This run uses the IHP SG13G2 PDK with a modified .lib file. The gates' delay, capacitance and power values were changed, so the results differ from those of the original IHP SG13G2. The other PDK files (.lef, .gds, wire RC) are unchanged.

`src/rtl/mem_arb_pkg.sv`:
```
// mem_arb_pkg
//   Shared types and constants for the memory arbiter slice.
//   owner_e        : which port owns the response returning next cycle.
//   CONFLICT_CNT_W : width of the saturating conflict counter.
package mem_arb_pkg;

   localparam int CONFLICT_CNT_W = 16;

   typedef enum logic [1:0] {
      OWN_NONE = 2'd0,
      OWN_I    = 2'd1,
      OWN_D    = 2'd2
   } owner_e;

endpackage

```
`src/rtl/mem_arb_pick.sv`:
```
// mem_arb_pick
//   Two-request picker for the memory arbiter. Grants are purely
//   combinational from the request lines.
//   Configuration macro: MEM_ARB_ROUND_ROBIN_EN
//     defined   : conflicts alternate between ports; a 1-bit pointer
//                 (reset to fetch-preferred) moves only on conflict cycles.
//     undefined : fixed priority, data port wins; no state, no clock.
//   Ports:
//     clk, reset_ni : clock / async active-low reset (round-robin build only)
//     i_req, d_req  : fetch / data requests
//     i_gnt, d_gnt  : one-hot-or-zero grants
module mem_arb_pick (
`ifdef MEM_ARB_ROUND_ROBIN_EN
   input  logic clk,
   input  logic reset_ni,
`endif
   input  logic i_req,
   input  logic d_req,
   output logic i_gnt,
   output logic d_gnt
);

`ifdef MEM_ARB_ROUND_ROBIN_EN
   logic prefer_i;
   logic conflict;

   assign conflict = i_req & d_req;

   // The pointer names the port that wins the next conflict; after a
   // conflict the loser becomes preferred, so it simply toggles.
   always_ff @(posedge clk or negedge reset_ni) begin
      if (!reset_ni) begin
         prefer_i <= 1'b1;
      end else if (conflict) begin
         prefer_i <= ~prefer_i;
      end
   end

   always_comb begin
      i_gnt = i_req & (~d_req |  prefer_i);
      d_gnt = d_req & (~i_req | ~prefer_i);
   end
`else
   always_comb begin
      d_gnt = d_req;
      i_gnt = i_req & ~d_req;
   end
`endif

endmodule

```
`src/rtl/mem_arbiter.sv`:
```
// mem_arbiter
//   Shares one single-port synchronous memory (1-cycle read latency)
//   between an instruction-fetch port and a data port.
//   Configuration macro: MEM_ARB_ROUND_ROBIN_EN (round-robin on conflicts;
//   default build uses fixed data-over-fetch priority).
//   Ports:
//     clk, reset_ni          : clock / async active-low reset
//     i_req_i, i_addr_i      : fetch request and word address
//     i_gnt_o                : fetch granted this cycle
//     i_rvalid_o, i_rdata_o  : fetch response (one cycle after grant)
//     d_req_i, d_we_i, d_be_i, d_addr_i, d_wdata_i : data request/attributes
//     d_gnt_o                : data granted this cycle
//     d_rvalid_o, d_rdata_o  : data response / write acknowledge
//     mem_en_o, mem_we_o, mem_be_o, mem_addr_o, mem_wdata_o : memory drive
//     mem_rdata_i            : memory read data, one cycle after mem_en_o
//     conflict_cnt_o         : saturating count of both-requesting cycles
module mem_arbiter
   import mem_arb_pkg::*;
#(
   parameter int ADDR_W = 30,
   parameter int DATA_W = 32
) (
   input  logic                      clk,
   input  logic                      reset_ni,
   input  logic                      i_req_i,
   input  logic [ADDR_W-1:0]         i_addr_i,
   output logic                      i_gnt_o,
   output logic                      i_rvalid_o,
   output logic [DATA_W-1:0]         i_rdata_o,
   input  logic                      d_req_i,
   input  logic                      d_we_i,
   input  logic [DATA_W/8-1:0]       d_be_i,
   input  logic [ADDR_W-1:0]         d_addr_i,
   input  logic [DATA_W-1:0]         d_wdata_i,
   output logic                      d_gnt_o,
   output logic                      d_rvalid_o,
   output logic [DATA_W-1:0]         d_rdata_o,
   output logic                      mem_en_o,
   output logic                      mem_we_o,
   output logic [DATA_W/8-1:0]       mem_be_o,
   output logic [ADDR_W-1:0]         mem_addr_o,
   output logic [DATA_W-1:0]         mem_wdata_o,
   input  logic [DATA_W-1:0]         mem_rdata_i,
   output logic [CONFLICT_CNT_W-1:0] conflict_cnt_o
);

   owner_e                    owner_p1;
   logic [CONFLICT_CNT_W-1:0] conflict_cnt_p1;

   function automatic logic [CONFLICT_CNT_W-1:0] sat_inc(
      input logic [CONFLICT_CNT_W-1:0] v
   );
      return (&v) ? v : v + CONFLICT_CNT_W'(1);
   endfunction

   mem_arb_pick u_pick (
`ifdef MEM_ARB_ROUND_ROBIN_EN
      .clk      (clk),
      .reset_ni (reset_ni),
`endif
      .i_req    (i_req_i),
      .d_req    (d_req_i),
      .i_gnt    (i_gnt_o),
      .d_gnt    (d_gnt_o)
   );

   // Stage p0: winner's attributes drive the memory combinationally.
   always_comb begin
      mem_en_o    = i_gnt_o | d_gnt_o;
      mem_we_o    = 1'b0;
      mem_be_o    = '0;
      mem_addr_o  = '0;
      mem_wdata_o = '0;
      if (d_gnt_o) begin
         mem_we_o    = d_we_i;
         mem_be_o    = d_be_i;
         mem_addr_o  = d_addr_i;
         mem_wdata_o = d_wdata_i;
      end else if (i_gnt_o) begin
         mem_be_o    = '1;
         mem_addr_o  = i_addr_i;
      end
   end

   // Stage p1: owner of the returning response and the conflict counter.
   always_ff @(posedge clk or negedge reset_ni) begin
      if (!reset_ni) begin
         owner_p1        <= OWN_NONE;
         conflict_cnt_p1 <= '0;
      end else begin
         if (d_gnt_o) begin
            owner_p1 <= OWN_D;
         end else if (i_gnt_o) begin
            owner_p1 <= OWN_I;
         end else begin
            owner_p1 <= OWN_NONE;
         end
         if (i_req_i && d_req_i) begin
            conflict_cnt_p1 <= sat_inc(conflict_cnt_p1);
         end
      end
   end

   // Read data fans out to both ports; rvalid qualifies it.
   assign i_rvalid_o     = (owner_p1 == OWN_I);
   assign d_rvalid_o     = (owner_p1 == OWN_D);
   assign i_rdata_o      = mem_rdata_i;
   assign d_rdata_o      = mem_rdata_i;
   assign conflict_cnt_o = conflict_cnt_p1;

endmodule

```
`config.mk`:
```
export PLATFORM = ihp-sg13g2
export DESIGN_NAME = mem_arbiter
export DESIGN_NICKNAME = d
export VERILOG_FILES = /design/src/rtl/mem_arb_pkg.sv /design/src/rtl/mem_arb_pick.sv /design/src/rtl/mem_arbiter.sv
export SDC_FILE = /design/constraint.sdc
export NUM_CORES = 1
export LEC_CHECK = 0
export BUFFER_PORTS_ARGS = -buffer_cell sg13g2_buf_1
export CAP_MARGIN = 20
export CORE_MARGIN = 20
export CORE_UTILIZATION = 33
export DETAILED_ROUTE_END_ITERATION = 8
export LIB_FILES = /design/modified/sg13g2_stdcell_typ_1p20V_25C.lib
export PLACE_DENSITY = 0.83
export SETUP_SLACK_MARGIN = 0.4
export SYNTH_ARGS = -nofsm -noshare
export SYNTH_HDL_FRONTEND = slang
export SYNTH_SLANG_ARGS = --single-unit
```
`constraint.sdc`:
```
create_clock -name clk -period 1.9 [get_ports clk]
set_clock_uncertainty 0.05 [all_clocks]
set_input_delay 0.19 -clock clk [delete_from_list [all_inputs] [get_ports clk]]
set_output_delay 0.19 -clock clk [all_outputs]
set_load 0.02 [all_outputs]
```
`ihp-sg13g2_excerpts/config.mk`:
```
# Some lines of ihp-sg13g2/config.mk
# A value set with ?= is a default, which the design's own settings replace.
export DONT_USE_CELLS += \
sg13g2_lgcp_1 \
sg13g2_sighold \
sg13g2_slgcp_1 \
sg13g2_dfrbp_2
export IO_PLACER_V ?= Metal2
export IO_PLACER_H ?= Metal3
export CORE_MARGIN ?= 17.5
export PLACE_DENSITY ?= 0.65
export MIN_ROUTING_LAYER    ?= Metal2
export MAX_ROUTING_LAYER    ?= Metal5
```
`ihp-sg13g2_excerpts/tech.lef`:
```
# Some lines of ihp-sg13g2/lef/sg13g2_tech.lef
LAYER Metal2
  TYPE ROUTING ;
  DIRECTION VERTICAL ;
  PITCH 0.48 ;
  WIDTH 0.20 ;
END Metal2
LAYER Metal3
  TYPE ROUTING ;
  DIRECTION HORIZONTAL ;
  PITCH 0.42 ;
  WIDTH 0.20 ;
END Metal3
LAYER Metal4
  TYPE ROUTING ;
  DIRECTION VERTICAL ;
  PITCH 0.48 ;
  WIDTH 0.20 ;
END Metal4
LAYER Metal5
  TYPE ROUTING ;
  DIRECTION HORIZONTAL ;
  PITCH 0.42 ;
  WIDTH 0.20 ;
END Metal5
# Some lines of ihp-sg13g2/lef/sg13g2_stdcell.lef
SITE CoreSite
  CLASS CORE ;
  SIZE 0.48 BY 3.78 ;
END CoreSite
```
`ihp-sg13g2_excerpts/setRC.tcl`:
```
# Some lines of ihp-sg13g2/setRC.tcl
# kohm/um and pF/um, for estimates until the routed wires are extracted.
set_layer_rc -layer Metal2 -resistance 2.53519E-03 -capacitance 1.69121E-04
set_layer_rc -layer Metal3 -resistance 1.54329E-03 -capacitance 1.82832E-04
set_layer_rc -layer Metal4 -resistance 6.31424E-04 -capacitance 1.66454E-04
set_layer_rc -layer Metal5 -resistance 6.84051E-04 -capacitance 8.57431E-05
set_wire_rc -signal -resistance 2.07259E-03 -capacitance 1.73072E-04
set_wire_rc -clock -resistance 2.48603E-03 -capacitance 1.44812E-04
```
`ihp-sg13g2_excerpts/modified/cells.lib`:
```
/* modified .lib (not the original values) */
/* An excerpt, not the whole library; the values are the modified ones that the flow read. It holds,
   for a selection of cell families, the type with the most instances after synthesis of run 1. It
   also covers part of the worst setup path after layout of run 1. Some of that path's arcs have
   their delay table, with only the index points near the path's slews and loads. Of an arc's
   conditions, only those that set its delay on the path are kept. The other tables are samples, cut
   to their first index points. Other cells, attributes and tables are omitted. */
/* /design/modified/sg13g2_stdcell_typ_1p20V_25C.lib (modified) */
library (sg13g2_stdcell_typ_1p20V_25C) {
  delay_model : table_lookup;
  capacitive_load_unit (1,pf);
  leakage_power_unit : "1pW";
  time_unit : "1ns";
  voltage_unit : "1V";
  nom_voltage : 1.2;
  power_lut_template (POWER_7x7ds1) {
    variable_1 : input_transition_time;
    variable_2 : total_output_net_capacitance;
  }
  lu_table_template (TIMING_DELAY_7x7ds1) {
    variable_1 : input_net_transition;
    variable_2 : total_output_net_capacitance;
  }
  power_lut_template (passive_POWER_7x1ds1) {
    variable_1 : input_transition_time;
  }
  cell (sg13g2_a22oi_1) {
    area : 10.8486;
    cell_leakage_power : 68.0439;
    pin (Y) {
      direction : "output";
      function : "!((A1*A2)+(B1*B2))";
      timing () {
        related_pin : "B1";
        timing_sense : negative_unate;
        timing_type : combinational;
        when : "(A1 * !A2)";
        cell_fall (TIMING_DELAY_7x7ds1) {
          index_1 ("0.0186, 0.0966");
          index_2 ("0.001, 0.0234, 0.039");
          values ( \
            "0.0553982, 0.186857, 0.276983", \
            "0.0917542, 0.239383, 0.330559" \
          );
        }
      }
    }
    pin (A1) {
      direction : "input";
      capacitance : 0.00310361;
      rise_capacitance : 0.00308057;
      fall_capacitance : 0.00312665;
    }
    pin (A2) {
      direction : "input";
      capacitance : 0.00309569;
      rise_capacitance : 0.00314706;
      fall_capacitance : 0.00304433;
    }
    pin (B1) {
      direction : "input";
      capacitance : 0.00303787;
      rise_capacitance : 0.00317505;
      fall_capacitance : 0.0029007;
    }
    pin (B2) {
      direction : "input";
      capacitance : 0.00301539;
      rise_capacitance : 0.00307879;
      fall_capacitance : 0.002952;
    }
  }
  cell (sg13g2_and2_1) {
    area : 9.072;
    cell_leakage_power : 126.601;
    pin (X) {
      direction : "output";
      function : "(A*B)";
      timing () {
        related_pin : "A";
        timing_sense : positive_unate;
        timing_type : combinational;
        cell_rise (TIMING_DELAY_7x7ds1) {
          index_1 ("0.0186, 0.0966");
          index_2 ("0.001, 0.0234, 0.039");
          values ( \
            "0.105413, 0.21478, 0.284268", \
            "0.156595, 0.26751, 0.336876" \
          );
        }
      }
      internal_power () {
        related_pin : "B";
        rise_power (POWER_7x7ds1) {
          index_1 ("0.0186, 0.0966, 0.174");
          index_2 ("0.001, 0.0234, 0.039");
          values ( \
            "0.00580078, 0.00609955, 0.0061013", \
            "0.00561777, 0.00588522, 0.00595673", \
            "0.00558443, 0.00580738, 0.00583318" \
          );
        }
      }
    }
    pin (A) {
      direction : "input";
      capacitance : 0.00177979;
      rise_capacitance : 0.00178106;
      fall_capacitance : 0.00177852;
    }
    pin (B) {
      direction : "input";
      capacitance : 0.00177528;
      rise_capacitance : 0.00181265;
      fall_capacitance : 0.00173792;
    }
  }
  cell (sg13g2_buf_1) {
    area : 7.2576;
    cell_leakage_power : 100.388;
    pin (X) {
      direction : "output";
      function : "A";
      internal_power () {
        related_pin : "A";
        rise_power (POWER_7x7ds1) {
          index_1 ("0.0186, 0.0966, 0.174");
          index_2 ("0.001, 0.0234");
          values ( \
            "0.00577156, 0.00618566", \
            "0.00549748, 0.0058369", \
            "0.00553585, 0.00578485" \
          );
        }
      }
    }
    pin (A) {
      direction : "input";
      capacitance : 0.00172018;
      rise_capacitance : 0.00174247;
      fall_capacitance : 0.00169788;
    }
  }
  cell (sg13g2_buf_4) {
    area : 14.5152;
    pin (X) {
      direction : "output";
      function : "A";
      timing () {
        related_pin : "A";
        timing_sense : positive_unate;
        timing_type : combinational;
        cell_rise (TIMING_DELAY_7x7ds1) {
          index_1 ("0.0186, 0.0966");
          index_2 ("0.001, 0.0936");
          values ( \
            "0.0907043, 0.187484", \
            "0.144079, 0.242373" \
          );
        }
      }
    }
    pin (A) {
      direction : "input";
      capacitance : 0.00281363;
      rise_capacitance : 0.00293299;
      fall_capacitance : 0.00269428;
    }
  }
  cell (sg13g2_buf_8) {
    area : 23.5872;
    pin (X) {
      direction : "output";
      function : "A";
      timing () {
        related_pin : "A";
        timing_sense : positive_unate;
        timing_type : combinational;
        cell_rise (TIMING_DELAY_7x7ds1) {
          index_1 ("0.0966, 0.174");
          index_2 ("0.001, 0.1872, 0.312");
          values ( \
            "0.119908, 0.21465, 0.270609", \
            "0.151393, 0.248648, 0.304486" \
          );
        }
      }
    }
    pin (A) {
      direction : "input";
      capacitance : 0.00650999;
      rise_capacitance : 0.00661873;
      fall_capacitance : 0.00640127;
    }
  }
  cell (sg13g2_dfrbpq_1) {
    area : 48.9888;
    cell_leakage_power : 301.204;
    pin (Q) {
      direction : "output";
      function : "IQ";
      timing () {
        related_pin : "CLK";
        timing_sense : non_unate;
        timing_type : rising_edge;
        cell_rise (TIMING_DELAY_7x7ds1) {
          index_1 ("0.0186, 0.0966");
          index_2 ("0.001, 0.0234");
          values ( \
            "0.168817, 0.23928", \
            "0.209394, 0.280478" \
          );
        }
      }
    }
    pin (CLK) {
      direction : "input";
      capacitance : 0.0026312;
      rise_capacitance : 0.00282088;
      fall_capacitance : 0.00240989;
      internal_power () {
        rise_power (passive_POWER_7x1ds1) {
          index_1 ("0.0186, 0.0966, 0.174");
          values ( \
            "0.00961072, 0.00927463, 0.0092976" \
          );
        }
      }
    }
    pin (D) {
      direction : "input";
      capacitance : 0.00134864;
      rise_capacitance : 0.00133905;
      fall_capacitance : 0.00135823;
    }
    pin (RESET_B) {
      direction : "input";
      capacitance : 0.00483233;
      rise_capacitance : 0.00484176;
      fall_capacitance : 0.00482446;
    }
    ff (IQ,IQN) {
      clear : "RESET_B'";
      clocked_on : "CLK";
      next_state : "D";
    }
  }
  cell (sg13g2_inv_1) {
    area : 5.4432;
    cell_leakage_power : 38.432;
    pin (Y) {
      direction : "output";
      function : "!(A)";
      timing () {
        related_pin : "A";
        timing_sense : negative_unate;
        timing_type : combinational;
        cell_rise (TIMING_DELAY_7x7ds1) {
          index_1 ("0.0966, 0.174");
          index_2 ("0.001, 0.0234, 0.039");
          values ( \
            "0.0422234, 0.135022, 0.182683", \
            "0.0524269, 0.170692, 0.223911" \
          );
        }
      }
    }
    pin (A) {
      direction : "input";
      capacitance : 0.00255203;
      rise_capacitance : 0.00259809;
      fall_capacitance : 0.00250598;
    }
  }
  cell (sg13g2_mux2_1) {
    area : 18.144;
    cell_leakage_power : 169.974;
    pin (X) {
      direction : "output";
      function : "(!S*A0)+(S*A1)";
      timing () {
        related_pin : "A0";
        timing_sense : positive_unate;
        timing_type : combinational;
        cell_rise (TIMING_DELAY_7x7ds1) {
          index_1 ("0.0186, 0.0966, 0.174");
          index_2 ("0.001, 0.0234");
          values ( \
            "0.103424, 0.195873", \
            "0.149915, 0.242799", \
            "0.181552, 0.275605" \
          );
        }
      }
    }
    pin (A0) {
      direction : "input";
      capacitance : 0.00244688;
      rise_capacitance : 0.00248425;
      fall_capacitance : 0.00240951;
    }
    pin (A1) {
      direction : "input";
      capacitance : 0.00253846;
      rise_capacitance : 0.00257567;
      fall_capacitance : 0.00250124;
    }
    pin (S) {
      direction : "input";
      capacitance : 0.00444427;
      rise_capacitance : 0.004485;
      fall_capacitance : 0.00440355;
    }
  }
  cell (sg13g2_nand4_1) {
    area : 10.8864;
    cell_leakage_power : 62.2688;
    pin (Y) {
      direction : "output";
      function : "!(A*B*C*D)";
      timing () {
        related_pin : "A";
        timing_sense : negative_unate;
        timing_type : combinational;
        cell_rise (TIMING_DELAY_7x7ds1) {
          index_1 ("0.0186, 0.0966");
          index_2 ("0.001, 0.0234, 0.039");
          values ( \
            "0.034068, 0.11344, 0.167486", \
            "0.0656566, 0.167498, 0.223175" \
          );
        }
      }
    }
    pin (A) {
      direction : "input";
      capacitance : 0.00264135;
      rise_capacitance : 0.00267027;
      fall_capacitance : 0.00261241;
    }
    pin (B) {
      direction : "input";
      capacitance : 0.00276951;
      rise_capacitance : 0.00285842;
      fall_capacitance : 0.00268059;
    }
    pin (C) {
      direction : "input";
      capacitance : 0.00278674;
      rise_capacitance : 0.00288735;
      fall_capacitance : 0.00268614;
    }
    pin (D) {
      direction : "input";
      capacitance : 0.00275939;
      rise_capacitance : 0.00287157;
      fall_capacitance : 0.00264723;
    }
  }
  cell (sg13g2_nor2_1) {
    area : 7.2576;
    cell_leakage_power : 71.3142;
    pin (Y) {
      direction : "output";
      function : "!(A+B)";
    }
    pin (A) {
      direction : "input";
      capacitance : 0.0031319;
      rise_capacitance : 0.00310255;
      fall_capacitance : 0.00316126;
    }
    pin (B) {
      direction : "input";
      capacitance : 0.00300663;
      rise_capacitance : 0.00308255;
      fall_capacitance : 0.0029307;
    }
  }
  cell (sg13g2_nor2b_2) {
    area : 12.7008;
    pin (Y) {
      direction : "output";
      function : "!(A+!B_N)";
      timing () {
        related_pin : "B_N";
        timing_sense : positive_unate;
        timing_type : combinational;
        cell_rise (TIMING_DELAY_7x7ds1) {
          index_1 ("0.0186, 0.0966");
          index_2 ("0.001, 0.0468");
          values ( \
            "0.127263, 0.346651", \
            "0.188866, 0.408446" \
          );
        }
      }
    }
    pin (A) {
      direction : "input";
      capacitance : 0.0058418;
      rise_capacitance : 0.00600282;
      fall_capacitance : 0.00568079;
    }
    pin (B_N) {
      direction : "input";
      capacitance : 0.00276088;
      rise_capacitance : 0.00280677;
      fall_capacitance : 0.002715;
    }
  }
  cell (sg13g2_o21ai_1) {
    area : 9.072;
    cell_leakage_power : 75.984;
    pin (Y) {
      direction : "output";
      function : "!((A1+A2)*B1)";
      timing () {
        related_pin : "A1";
        timing_sense : negative_unate;
        timing_type : combinational;
        cell_rise (TIMING_DELAY_7x7ds1) {
          index_1 ("0.0186, 0.0966");
          index_2 ("0.001, 0.0234");
          values ( \
            "0.0969202, 0.324259", \
            "0.138255, 0.371246" \
          );
        }
      }
    }
    pin (A1) {
      direction : "input";
      capacitance : 0.0030344;
      rise_capacitance : 0.00311776;
      fall_capacitance : 0.00295103;
    }
    pin (A2) {
      direction : "input";
      capacitance : 0.00300654;
      rise_capacitance : 0.00317479;
      fall_capacitance : 0.00283829;
    }
    pin (B1) {
      direction : "input";
      capacitance : 0.00288867;
      rise_capacitance : 0.00296966;
      fall_capacitance : 0.00280768;
    }
  }
  cell (sg13g2_or2_1) {
    area : 9.072;
    cell_leakage_power : 51.7028;
    pin (X) {
      direction : "output";
      function : "(A+B)";
      timing () {
        related_pin : "A";
        timing_sense : positive_unate;
        timing_type : combinational;
        cell_rise (TIMING_DELAY_7x7ds1) {
          index_1 ("0.0186, 0.0966");
          index_2 ("0.001, 0.0234");
          values ( \
            "0.0552394, 0.119894", \
            "0.0916598, 0.156827" \
          );
        }
      }
    }
    pin (A) {
      direction : "input";
      capacitance : 0.00244406;
      rise_capacitance : 0.00243471;
      fall_capacitance : 0.00245341;
    }
    pin (B) {
      direction : "input";
      capacitance : 0.00227415;
      rise_capacitance : 0.00232547;
      fall_capacitance : 0.00222282;
    }
  }
  cell (sg13g2_xnor2_1) {
    area : 14.5152;
    cell_leakage_power : 89.5928;
    pin (Y) {
      direction : "output";
      function : "!(A^B)";
      timing () {
        related_pin : "A";
        timing_sense : non_unate;
        timing_type : combinational;
        cell_rise (TIMING_DELAY_7x7ds1) {
          index_1 ("0.0186, 0.0966, 0.174");
          index_2 ("0.001, 0.0234");
          values ( \
            "0.0647314, 0.221834", \
            "0.097506, 0.260114", \
            "0.117866, 0.293177" \
          );
        }
      }
    }
    pin (A) {
      direction : "input";
      capacitance : 0.00489096;
      rise_capacitance : 0.00491983;
      fall_capacitance : 0.00486208;
    }
    pin (B) {
      direction : "input";
      capacitance : 0.00442683;
      rise_capacitance : 0.00444536;
      fall_capacitance : 0.0044083;
    }
  }
}
```
# results with the modified .lib
# Word level (Yosys, flattened, before mapping)
# Index checks and enable logic that the tools add are counted.
dict set report word_totals {
  out_inout_bits 152
  reg_bits 18
}
dict set report classes {
  addsub 1
  eq_ne 2
  n_reduce_logical 3
  n_bitwise 4
  n_mux 8
}
# cell count
set ops {}
lappend ops {{$mux W30} 2}
lappend ops {{$mux W32} 1}
lappend ops {{$add A16 B1 Y16 const B} 1}
lappend ops {{$reduce_and A16 Y1} 1}
lappend ops {{$mux W4} 2}
lappend ops {{$eq A2 B1 Y1 const B} 1}
lappend ops {{$eq A2 B2 Y1 const B} 1}
lappend ops {{$mux W1} 2}
lappend ops {{$mux W2} 1}
lappend ops {{$not A1 Y1} 2}
lappend ops {{$reduce_and A2 Y1} 1}
lappend ops {{$and A1 B1 Y1} 1}
lappend ops {{$logic_and A1 B1 Y1} 1}
lappend ops {{$or A1 B1 Y1} 1}

# Logic depth before layout (Yosys ltp)
# Gate-level depths: netlist of run 1.
dict set report depth {
  word_depth 4
  mapped_depth 7
}

# Modules after synthesis
# From an unflattened synthesis of run 1, not the netlist that was laid out.
dict set report hier_totals {
  hier_cells 256
  hier_area_um2 2907.3
}
# module instances area_per_inst_um2 cells_each
set modules_own_cells {}
lappend modules_own_cells {mem_arbiter 1 2887.4 254}
lappend modules_own_cells {mem_arb_pick 1 20.0 2}

# Worst setup path before layout of run 1
# OpenSTA, ideal clock, no wires.
dict set report synth_timing {
  kind {register -> register}
  start {reg conflict_cnt_p1[1] (netlist: conflict_cnt_o[1])}
  end {reg conflict_cnt_p1[13] (netlist: conflict_cnt_o[13])}
  slack_ns 0.355
  path_buffers 2
  t_required_ns 1.714
  setup_time_ns 0.136
  stages_incl_launch_ff 7
  arrival_time_ns 1.359
  path_cell_list {dfrbpq_1 > and4_1 > buf_2 > and3_1 > buf_8 > and3_1 > mux2_1}
}
dict set report synth_via {
  elab_chain_cells 3
  word_cells_on_any_way 4
  classes_between {add/sub (1); bitwise (1); reduce/logical (2)}
}
# element line_no
set synth_lines {}
lappend synth_lines {{start: declaration} mem_arbiter.sv:48} ;# logic [CONFLICT_CNT_W-1:0] conflict_cnt_p1;
lappend synth_lines {{start signal: assignment} mem_arbiter.sv:99} ;# conflict_cnt_p1 <= sat_inc(conflict_cnt_p1);
lappend synth_lines {{parallel branches: the longest is 3 deep, another holds $add A16 B1 Y16} --}
# Parallel ways; which one is timed is not known.
# A chain may end at the register's enable or synchronous reset.

# Worst setup path after layout of run 1
dict set report layout_timing {
  start {in i_req_i}
  end {out mem_addr_o[11]}
}
dict set report layout_via {
  elab_chain_cells 3
}
# element line_no
set layout_lines {}
lappend layout_lines {{start: declaration} mem_arbiter.sv:25} ;# input logic i_req_i,
lappend layout_lines {{$and A1 B1 Y1} mem_arb_pick.sv:46} ;# i_gnt = i_req & ~d_req;
lappend layout_lines {{$mux W30} mem_arbiter.sv:79} ;# end else if (i_gnt_o) begin
lappend layout_lines {{$mux W30} mem_arbiter.sv:74} ;# if (d_gnt_o) begin
lappend layout_lines {{end: declaration} mem_arbiter.sv:41} ;# output logic [ADDR_W-1:0] mem_addr_o,
# No other way between the ends.

# Use of the excerpt's cells after synthesis of run 1
# cell_type count total_area_um2
set synth_cell_usage {}
lappend synth_cell_usage {buf_1 77 558.8}
lappend synth_cell_usage {and2_1 37 335.7}
lappend synth_cell_usage {inv_1 33 179.6}
lappend synth_cell_usage {a22oi_1 30 325.5}
lappend synth_cell_usage {dfrbpq_1 18 881.8}
lappend synth_cell_usage {nand4_1 6 65.3}
lappend synth_cell_usage {mux2_1 5 90.7}
lappend synth_cell_usage {nor2_1 5 36.3}
lappend synth_cell_usage {xnor2_1 3 43.5}
lappend synth_cell_usage {buf_8 2 47.2}
lappend synth_cell_usage {o21ai_1 2 18.1}
lappend synth_cell_usage {or2_1 2 18.1}
lappend synth_cell_usage {{types not in the excerpt (13)} 39 402.8}
lappend synth_cell_usage {total 259 3003.5}

# Worst setup path after layout of run 1, arc by arc
# Extracted parasitics: loads include the wires, and delays are computed at the effective capacitance, not at the whole load.
dict set report layout_path_start {
  kind {input -> output}
  input_arrival_ns 0.1900
}
# cell_type pins edges wire_delay_in_ns input_slew_ns fanout output_load_pF arc_delay_ns
set layout_arcs {}
lappend layout_arcs {buf_1 {A to X} {rise to rise} 0.0001 0.0002 2 0.0071 0.0764}
lappend layout_arcs {buf_2 {A to X} {rise to rise} 0.0001 0.0476 4 0.0142 0.1154}
lappend layout_arcs {nor2b_2 {B_N to Y} {rise to rise} 0.0001 0.0513 3 0.0180 0.2344}
lappend layout_arcs {buf_8 {A to X} {rise to rise} 0.0002 0.1503 7 0.0269 0.1551}
lappend layout_arcs {buf_4 {A to X} {rise to rise} 0.0002 0.0414 6 0.0252 0.1315}
lappend layout_arcs {a22oi_1 {B1 to Y} {rise to fall} 0.0003 0.0529 1 0.0082 0.1162}
lappend layout_arcs {inv_1 {A to Y} {fall to rise} 0.0002 0.1166 1 0.0078 0.0749}
lappend layout_arcs {buf_2 {A to X} {rise to rise} 0.0001 0.0588 1 0.0229 0.1396}
dict set report layout_path_end {
  arrival_time_ns 1.2351
  t_required_ns 1.6600
  slack_ns 0.4249
}

# results with the modified .lib
==> impl_metrics.env, run 1 <==
export IMPL_status="finished clean"
export IMPL_grt_pass1_vias=2092
export IMPL_syn_area_um2=3005
export IMPL_maxSlewViolCount=0
export IMPL_ys_seq_area_share_pct=29.36
export IMPL_rows=24
export IMPL_synthCells=259
export IMPL_antenna_found_initial=0
export IMPL_finalCritPeriodShare_pct=77.64
export IMPL_yosys_area_share_simple_pct=23.56
export IMPL_synth_mux_area_share_pct=3.020
export IMPL_dpl_hpwl_um=10020
export IMPL_fanout_violations=0
export IMPL_antennaDiodeCount=0
export IMPL_die_area_um2=18340
export IMPL_fp_dieH_um=135.4
export IMPL_relSlewSlack_pct=89.24
export IMPL_r2r_slack_ns=0.47
export IMPL_cts_root_buf="buf_4"
export IMPL_core_area_um2=8622
export IMPL_stdcell_area_um2=4286
export IMPL_grt_usage_pct=7.793
export IMPL_cts_tree="done"
export IMPL_via_count=2188
export IMPL_start_util_pct=34.85
export IMPL_end_kind="primary output"
export IMPL_wl_per_cell_um=27.52
export IMPL_setup_violations_final=0
export IMPL_wl_um=11450
export IMPL_synth_distinct_cells=25
export IMPL_die_w_um=135.4
export IMPL_drive_gt1_share_pct=12.26
export IMPL_max_freq_mhz=677.9
export IMPL_synth_comb_area_leader="buffers and inverters"
export IMPL_yosys_register_bits=18
export IMPL_cp_start_kind="primary input"
export IMPL_gp_congestion=0.5966
export IMPL_cts_sinks=18
export IMPL_worst_pin_slew_ns=0.2698
export IMPL_setup_tns_ns=0
export IMPL_r2r_start="conflict_cnt_o[1]"
export IMPL_grt_ovfl_total=0
export IMPL_fin_crit_ns=1.475
export IMPL_synth_compound_area_share_pct=15.67
export IMPL_crit_end="mem_addr_o[11]"
export IMPL_r2r_end="conflict_cnt_o[9]"
export IMPL_cp_max_fo=7
export IMPL_first_pass_iters=4
export IMPL_ios=285
export IMPL_synth_net_count=392
export IMPL_hold_class="primary input to async pin"
export IMPL_worst_ep_arrival_time_ns=1.24
export IMPL_clk_insertion_delay_late_ns=0.24
export IMPL_required_ns=1.66
export IMPL_critPathKind="primary input to primary output"
export IMPL_synth_xor_xnor_area_share_pct=1.933
export IMPL_avgSynthCellArea_um2=11.60
export IMPL_area_delta_synth_final_pct=42.63
export IMPL_drt_iter0_drc=168
export IMPL_portBuffers=188
export IMPL_grt_start_max_net_pins=9
export IMPL_hold_violations=0
export IMPL_cts_clk_slew_worst_paths_ns=0.05
export IMPL_nets=548
export IMPL_ys_warn_count=1
export IMPL_grt_pass1_wl_um=15500
export IMPL_p_per_area_nw_per_um2=266.5
export IMPL_vias_per_cell=5.260
export IMPL_rsz0062_at_grt="yes"
export IMPL_cts_htree_levels=2
export IMPL_finalPower_uw=1142
export IMPL_drtAntennaViolNets=0
export IMPL_drcViolationCount=0
export IMPL_holdBufCountCts=0
export IMPL_maxCapViolCount=0
export IMPL_cp_startpoint="i_req_i"
export IMPL_nWellTaps=0
export IMPL_clockBufferDepth=2
export IMPL_placed_area_um2=3950
export IMPL_cts_made_buffers=5
export IMPL_leakage_uw=0.2284
export IMPL_ir_worst_vdd_mv=2.589
export IMPL_rr_worst_depth=5
[per-layer routing]
| layer | wire length, µm | global-route usage [%] |
|---|---|---|
| Metal2 | 6198 | 19.48 |
| Metal3 | 4837 | 12.16 |
| Metal4 | 412 | 0.4969 |
| Metal5 | 0 | 0 |
[where the power goes]
part	total, µW	switching [µW]	internal, µW
combinational	368	219	148
clock	226	84.3	141
sequential	549	35.4	513
[kinds of logic after synthesis]
kind of cell | count (synthesis)
buffers and inverters | 113
and+or+nand+nor | 75
DFF | 18
muxes | 5
xor gates and xnor gates | 4
AOI/OAI and AO/OA | 44
[critical path, stage by stage]
cell and delay [ns]:
buf_1 0.08, buf_2 0.12, nor2b_2 0.23, buf_8 0.16, buf_4 0.13, a22oi_1 0.12, inv_1 0.07, buf_2 0.14
[through the flow]
| step | util (%) | std cells | worst slack (ns) | hold slack (ns) |
|---|---|---|---|---|
| global placement | 45.81 | 392 | 0.3273 | 0.2766 |
| global route | 49.71 | 416 | 0.3567 | 0.2876 |
| CTS | 47.62 | 402 | 0.3643 | 0.2734 |
| detailed placement | 45.81 | 392 | 0.2579 | 0.2724 |
| finish | 49.71 | 416 | 0.4249 | 0.2700 |
| floorplan | - | 259 | 0.3818 | 0.1748 |
[worst min-delay path by stage]
stage	start	end	slack [ns]
after global routing	reset_ni	conflict_cnt_o[14]	0.29
final	reset_ni	conflict_cnt_o[14]	0.27
after floorplan	d_req_i	owner_p1[1]	0.17
after global placement	conflict_cnt_o[6]	conflict_cnt_o[6]	0.28
after detailed placement	conflict_cnt_o[11]	conflict_cnt_o[11]	0.27
after CTS	reset_ni	conflict_cnt_o[14]	0.27
[area by class of cell]
class                      instances  area (µm²)
clock buffer                       8       108.9
fill                             509        4336
inverter                          33       179.6
multi-input combinational        128        1339
sequential                        18       892.7
timing repair buffer             229        1765
[registers in the layout, indices dropped and copies added, names as in the netlist]
signal and count:
conflict_cnt_o 16, owner_p1 2
[synth_stat cells]
master	instances	area (µm²)
dfrbpq_1	18	881.8
mux2_1	5	90.72
nand2b_1	1	9.072
and4_1	2	29.03
nor2_2	2	21.77
a22oi_1	30	325.5
nand2_1	5	36.29
inv_1	33	179.6
buf_1	77	558.8
a21o_1	5	63.50
a21oi_1	7	63.50
buf_2	1	9.072
and3_1	4	50.80
nor2b_1	4	36.29
o21ai_1	2	18.14
nand4_1	6	65.32
or2_1	2	18.14
buf_8	2	47.17
and2_1	37	335.7
nand3_1	3	27.22
nor3_1	3	27.22
xnor2_1	3	43.55
xor2_1	1	14.52
or4_1	1	14.52
nor2_1	5	36.29
[placed cells by master, fill, tap and decap left out, drive strengths merged, types with 5 or more instances in the layout]
cell / instances
a21o: 5
a21oi: 7
a22oi: 30
and2: 37
buf: 237
dfrbpq: 18
inv: 33
mux2: 5
nand2: 5
nand4: 6
nor2: 7
[repair_timing]
| item | 4_1_cts | 5_1_grt |
|---|---|---|
| setup buffers | 2 | 14 |
| gates resized for setup | 9 | 30 |
| endpoints found under the setup margin | 37 | 40 |
| pin swaps | 3 | 8 |
(Power assumes the default switching activity.)
==> run 2, diff against run 1 <==
==> constraint.sdc (replaced) <==
create_clock -name clk -period 1.4 [get_ports clk]
set_clock_uncertainty 0.05 [all_clocks]
set_input_delay 0.14 -clock clk [delete_from_list [all_inputs] [get_ports clk]]
set_output_delay 0.14 -clock clk [all_outputs]
set_load 0.02 [all_outputs]
# results with the modified .lib
==> run 2 against run 1 <==
Against the previous run: the flow now finishes with violations (negative setup slack); sequential power is 32% higher; count of clock-buffer cells in the layout stayed put; final area is 49% higher; setup slack worse by 0.53 ns; combinational power grew to 2.6 times the previous value; non-clock buffer count is 28 higher; critical endpoint is now conflict_cnt_o[8]; highest routed layer unchanged.
==> impl_metrics.env, run 2 (same netlist as run 1, synthesis figures left out) <==
export IMPL_drcViolationCount=0
export IMPL_rsz0062_at_grt="yes"
export IMPL_rr_worst_depth=5
export IMPL_critPathKind="flip-flop to flip-flop"
export IMPL_violations="negative setup slack"
export IMPL_clockBufferDepth=2
export IMPL_setup_violations_final=9
export IMPL_cts_clk_slew_worst_paths_ns=0.05
export IMPL_die_w_um=135.4
export IMPL_status="finished with violations"
export IMPL_ios=285
export IMPL_leakage_uw=0.1958
export IMPL_vias_per_cell=5.743
export IMPL_maxCapViolCount=0
export IMPL_drt_iter0_drc=268
export IMPL_area_delta_synth_final_pct=113.2
export IMPL_nWellTaps=0
export IMPL_holdBufCountCts=0
export IMPL_core_area_um2=8622
export IMPL_max_freq_mhz=664.5
export IMPL_fin_ws_ns=-0.1048
export IMPL_portBuffers=188
export IMPL_final_common_cell="buf_1"
export IMPL_fin_crit_ns=1.505
export IMPL_wl_per_cell_um=35.85
export IMPL_worst_hold_slack_ns=0.1399
export IMPL_worst_pin_slew_ns=0.2617
export IMPL_clk_insertion_delay_late_ns=0.24
export IMPL_crit_chain="and4_1, and3_1, buf_8, nand4_1, mux2_1"
export IMPL_ir_worst_vdd_mv=2.657
export IMPL_cts_tree="done"
export IMPL_setup_tns_ns=-0.5094
export IMPL_gp_congestion=0.6322
export IMPL_grt_ovfl_total=0
export IMPL_fillers=317
export IMPL_cts_htree_levels=2
export IMPL_seqCellArea_um2=901.8
export IMPL_p_per_area_nw_per_um2=310.9
export IMPL_cts_sinks=18
export IMPL_nets=576
export IMPL_cp_max_fo=6
export IMPL_grt_usage_pct=9.498
export IMPL_worst_ep_arrival_time_ns=1.56
export IMPL_finalCritPeriodShare_pct=107.5
export IMPL_rows=24
export IMPL_hold_class="primary input to async pin"
export IMPL_maxSlewViolCount=0
export IMPL_slowest_delay_ns=0.32
export IMPL_grt_pass1_vias=2370
export IMPL_antenna_found_initial=0
export IMPL_end_kind="flip-flop"
export IMPL_grt_pass1_wl_um=18480
export IMPL_start_util_pct=34.85
export IMPL_via_count=2550
export IMPL_fanout_violations=0
export IMPL_cts_made_buffers=5
export IMPL_fp_dieH_um=135.4
export IMPL_grt_start_max_net_pins=9
export IMPL_cts_root_buf="buf_4"
export IMPL_cp_start_kind="flip-flop"
export IMPL_relSlewSlack_pct=89.56
export IMPL_critPathBufInv=1
export IMPL_final_cell_mix="buf_1 (145), buf_8 (74), and2_1 (32)"
export IMPL_antennaDiodeCount=0
export IMPL_largest_register_ffs=16
export IMPL_hold_violations=0
export IMPL_multi_input_area_um2=1381
export IMPL_wl_um=15920
export IMPL_drive_gt1_share_pct=37.39
export IMPL_dpl_hpwl_um=10510
export IMPL_drtAntennaViolNets=0
export IMPL_crit_family="simple AND/OR/NAND/NOR gates"
export IMPL_required_ns=1.46
export IMPL_cp_depth=5
export IMPL_die_area_um2=18340
export IMPL_first_pass_iters=4
export IMPL_crit_path_top_delay_cell="and4_1"
-- run 2: cell count changes in the layout (fill, tap and decap cells not counted), sizes merged --
cell	before	now
buf	237	265
-- run 2: cell type report --
cell class / instances / share of cell area (%)
flip-flops and latches: 18 / 14.08
multi-input cells: 128 / 21.56
clock buffers: 8 / 1.700
repair buffers: 257 / 59.29
inverters: 33 / 3.371
-- run 2: what timing repair did --
action                     4_1_cts  5_1_grt
setup endpoints to repair       86       88
pin swaps                       35       18
setup buffers                   25        7
resized for setup              140       94
-- run 2: final timing paths --
path	from	endpoint	slack, ns
setup / recovery	conflict_cnt_o[1]	conflict_cnt_o[8]	-0.10
hold / removal	reset_ni	conflict_cnt_o[13]	0.14
setup reg to reg	conflict_cnt_o[1]	conflict_cnt_o[8]	-0.10
hold reg to reg	conflict_cnt_o[11]	conflict_cnt_o[11]	0.29
max in group asynchronous	reset_ni	conflict_cnt_o[14]	0.80
min in group clk	d_req_i	owner_p1[1]	0.20
-- run 2: through the flow --
stage	cells	total power, µW	utilization (%)	setup slack [ns]	area [µm²]
floorplan	259	1102	-	-0.1004	3097
global placement	404	1234	47.43	-0.004507	4090
detailed placement	404	1244	47.43	-0.06034	4090
CTS	437	1772	62.06	0.01273	5351
global route	444	2079	74.28	-0.1762	6405
finish	444	1992	74.28	-0.1048	6405
-- run 2: metal layers --
metal | GRT usage, % | wire [µm]
Metal5 | 0 | 0
Metal4 | 1.098 | 1338
Metal3 | 14.34 | 6182
Metal2 | 23.88 | 8399
-- run 2: power breakdown --
group          total [µW]  internal, µW  switching, µW
clock                 312           192            120
combinational         958           540            417
sequential            722           699           23.3
==> run 3, diff against run 2 <==
--- a/config.mk
+++ b/config.mk
@@ -8,10 +8,10 @@
 export BUFFER_PORTS_ARGS = -buffer_cell sg13g2_buf_1
 export CAP_MARGIN = 20
 export CORE_MARGIN = 20
-export CORE_UTILIZATION = 33
+export CORE_UTILIZATION = 29
 export DETAILED_ROUTE_END_ITERATION = 8
 export LIB_FILES = /design/modified/sg13g2_stdcell_typ_1p20V_25C.lib
-export PLACE_DENSITY = 0.83
+export PLACE_DENSITY = 0.77
 export SETUP_SLACK_MARGIN = 0.4
 export SYNTH_ARGS = -nofsm -noshare
 export SYNTH_HDL_FRONTEND = slang
==> constraint.sdc (replaced) <==
create_clock -name clk -period 1.2 [get_ports clk]
set_clock_uncertainty 0.05 [all_clocks]
set_input_delay 0.12 -clock clk [delete_from_list [all_inputs] [get_ports clk]]
set_output_delay 0.12 -clock clk [all_outputs]
set_load 0.02 [all_outputs]
# results with the modified .lib
==> run 3 against run 2 <==
Against the previous run: the flow still finishes with violations (negative setup slack); combinational power up 69%; clock power up 15%; non-clock buffer count up 18; setup slack worse by 0.24 ns; final area up 17%; critical endpoint is now conflict_cnt_o[13]; highest routed layer unchanged.
==> impl_metrics.env, run 3 (same netlist as run 1, synthesis figures left out) <==
export IMPL_fin_ws_ns=-0.3490
export IMPL_place_inst=425
export IMPL_setup_tns_ns=-3.177
export IMPL_maxSlewViolCount=0
export IMPL_cp_depth=5
export IMPL_fin_crit_ns=1.549
export IMPL_nWellTaps=0
export IMPL_placed_area_um2=4275
export IMPL_nets=594
export IMPL_cts_htree_levels=2
export IMPL_ios=285
export IMPL_clk_insertion_delay_late_ns=0.25
export IMPL_power_switching_uw=736.0
export IMPL_portBuffers=188
export IMPL_grt_pass1_wl_um=21520
export IMPL_die_area_um2=20100
export IMPL_r2r_start="conflict_cnt_o[1]"
export IMPL_grt_ovfl_total=0
export IMPL_max_freq_mhz=645.6
export IMPL_slowest_delay_ns=0.31
export IMPL_drtAntennaViolNets=0
export IMPL_drive_gt1_share_pct=45.45
export IMPL_crit_family="simple AND/OR/NAND/NOR gates"
export IMPL_maxCapViolCount=0
export IMPL_gp_congestion=0.6463
export IMPL_via_count=2623
export IMPL_cts_root_buf="buf_4"
export IMPL_worst_pin_slew_ns=0.2220
export IMPL_finalPower_uw=2827
export IMPL_largest_register_ffs=16
export IMPL_p_seq_share_pct=30.2
export IMPL_r2r_end="conflict_cnt_o[13]"
export IMPL_p_int_uw=2091
export IMPL_fanout_violations=0
export IMPL_wl_um=16130
export IMPL_grt_usage_pct=10.10
export IMPL_hold_class="primary input to async pin"
export IMPL_clkPwrFrac_pct=12.7
export IMPL_cts_made_buffers=5
export IMPL_grt_start_max_net_pins=9
export IMPL_critPathBufInv=1
export IMPL_relSlewSlack_pct=91.15
export IMPL_final_instance_count_excl_fill=462
export IMPL_crit_end="conflict_cnt_o[13]"
export IMPL_status="finished with violations"
export IMPL_cp_startpoint="conflict_cnt_o[1]"
export IMPL_swShare_pct=26.03
export IMPL_crit_path_top_delay_cell="and4_1"
export IMPL_crit_chain="and4_1, and3_1, buf_1, and3_1, mux2_1"
export IMPL_required_ns=1.27
export IMPL_die_w_um=141.8
export IMPL_antennaDiodeCount=0
export IMPL_cts_clk_slew_worst_paths_ns=0.05
export IMPL_rr_worst_depth=5
export IMPL_cts_tree="done"
export IMPL_dpl_hpwl_um=10780
export IMPL_first_pass_iters=4
export IMPL_stdcell_area_um2=7508
export IMPL_finalCritPeriodShare_pct=129.1
export IMPL_start_util_pct=30.19
export IMPL_rsz0062_at_grt="yes"
export IMPL_drcViolationCount=0
export IMPL_final_cell_mix="buf_1 (131), buf_8 (98), buf_16 (33)"
export IMPL_setup_violations_final=20
export IMPL_final_common_cell="buf_1"
export IMPL_vias_per_cell=5.677
export IMPL_worst_ep_arrival_time_ns=1.62
export IMPL_violations="negative setup slack"
export IMPL_grt_pass1_vias=2539
export IMPL_antenna_found_initial=0
export IMPL_r2r_slack_ns=-0.35
export IMPL_cp_start_kind="flip-flop"
export IMPL_area_delta_synth_final_pct=149.9
export IMPL_critPathKind="flip-flop to flip-flop"
export IMPL_p_comb_share_pct=57.2
export IMPL_wl_per_cell_um=34.91
export IMPL_ir_worst_vdd_mv=5.288
export IMPL_leakage_uw=0.2322
export IMPL_clockBufferDepth=2
export IMPL_core_area_um2=9954
export IMPL_holdBufCountCts=0
export IMPL_p_per_area_nw_per_um2=376.6
export IMPL_fp_dieH_um=141.8
export IMPL_end_kind="flip-flop"
export IMPL_cp_max_fo=4
export IMPL_rows=26
export IMPL_hold_violations=0
export IMPL_drt_iter0_drc=225
export IMPL_cts_sinks=18
export IMPL_cpMostUsedCell="and3_1"
[run 3: cell type report]
class | count | area, µm²
flip-flops and latches | 18 | 905.4
multi-input cells | 128 | 1381
fillers | 388 | 2446
clock buffers | 8 | 108.9
repair buffers | 275 | 4879
inverters | 33 | 234.1
[run 3: worst register-to-register path, delay by kind of cell, from the launching register on]
| family | cells | stage delay [ns] |
|---|---|---|
| and+or+nand+nor | 3 | 0.80 |
| muxes | 1 | 0.23 |
| DFF | 1 | 0.20 |
| buffers and inverters | 1 | 0.14 |
[run 3: repair_timing]
item                                    CTS  global route
cloned                                    0             0
endpoints found under the setup margin  105           103
pin swaps                                23            15
setup buffers                            16            13
resized for setup                       282            34
[run 3: worst min path at each step]
| stage | start | slack (ns) | end |
|---|---|---|---|
| 2_1_floorplan | d_req_i | 0.10 | owner_p1[1] |
| 3_3_place_gp | mem_rdata_i[16] | 0.19 | d_rdata_o[16] |
| 3_5_place_dp | mem_rdata_i[16] | 0.19 | d_rdata_o[16] |
| 4_1_cts | mem_rdata_i[16] | 0.19 | d_rdata_o[16] |
| 5_1_grt | mem_rdata_i[3] | 0.19 | d_rdata_o[3] |
| 6_report | reset_ni | 0.19 | conflict_cnt_o[4] |
[run 3: stage by stage]
stage | setup slack [ns] | hold WS (ns) | util (%)
finish | -0.3490 | 0.1900 | 75.43
global route | -0.3962 | 0.1902 | 75.43
CTS | -0.1917 | 0.1901 | 71.09
detailed placement | -0.3667 | 0.1901 | 42.95
global placement | -0.3409 | 0.1901 | 42.95
floorplan | -0.3004 | 0.1048 | -
[run 3: power groups by stage]
stage	Clock, µW	Combinational, µW	Sequential, µW
4_1_cts	368	1350	843
3_5_place_dp	0	648	847
3_3_place_gp	0	640	841
6_report	358	1620	853
2_1_floorplan	0	376	923
5_1_grt	390	1690	857
[run 3: metal layers]
layer   wire length (µm)  track usage (%)  up-vias
Metal1                 -                -     1204
Metal2              8488            25.85     1261
Metal3              6452            14.92      158
Metal4              1187            1.155        0
Metal5                 0                0        -
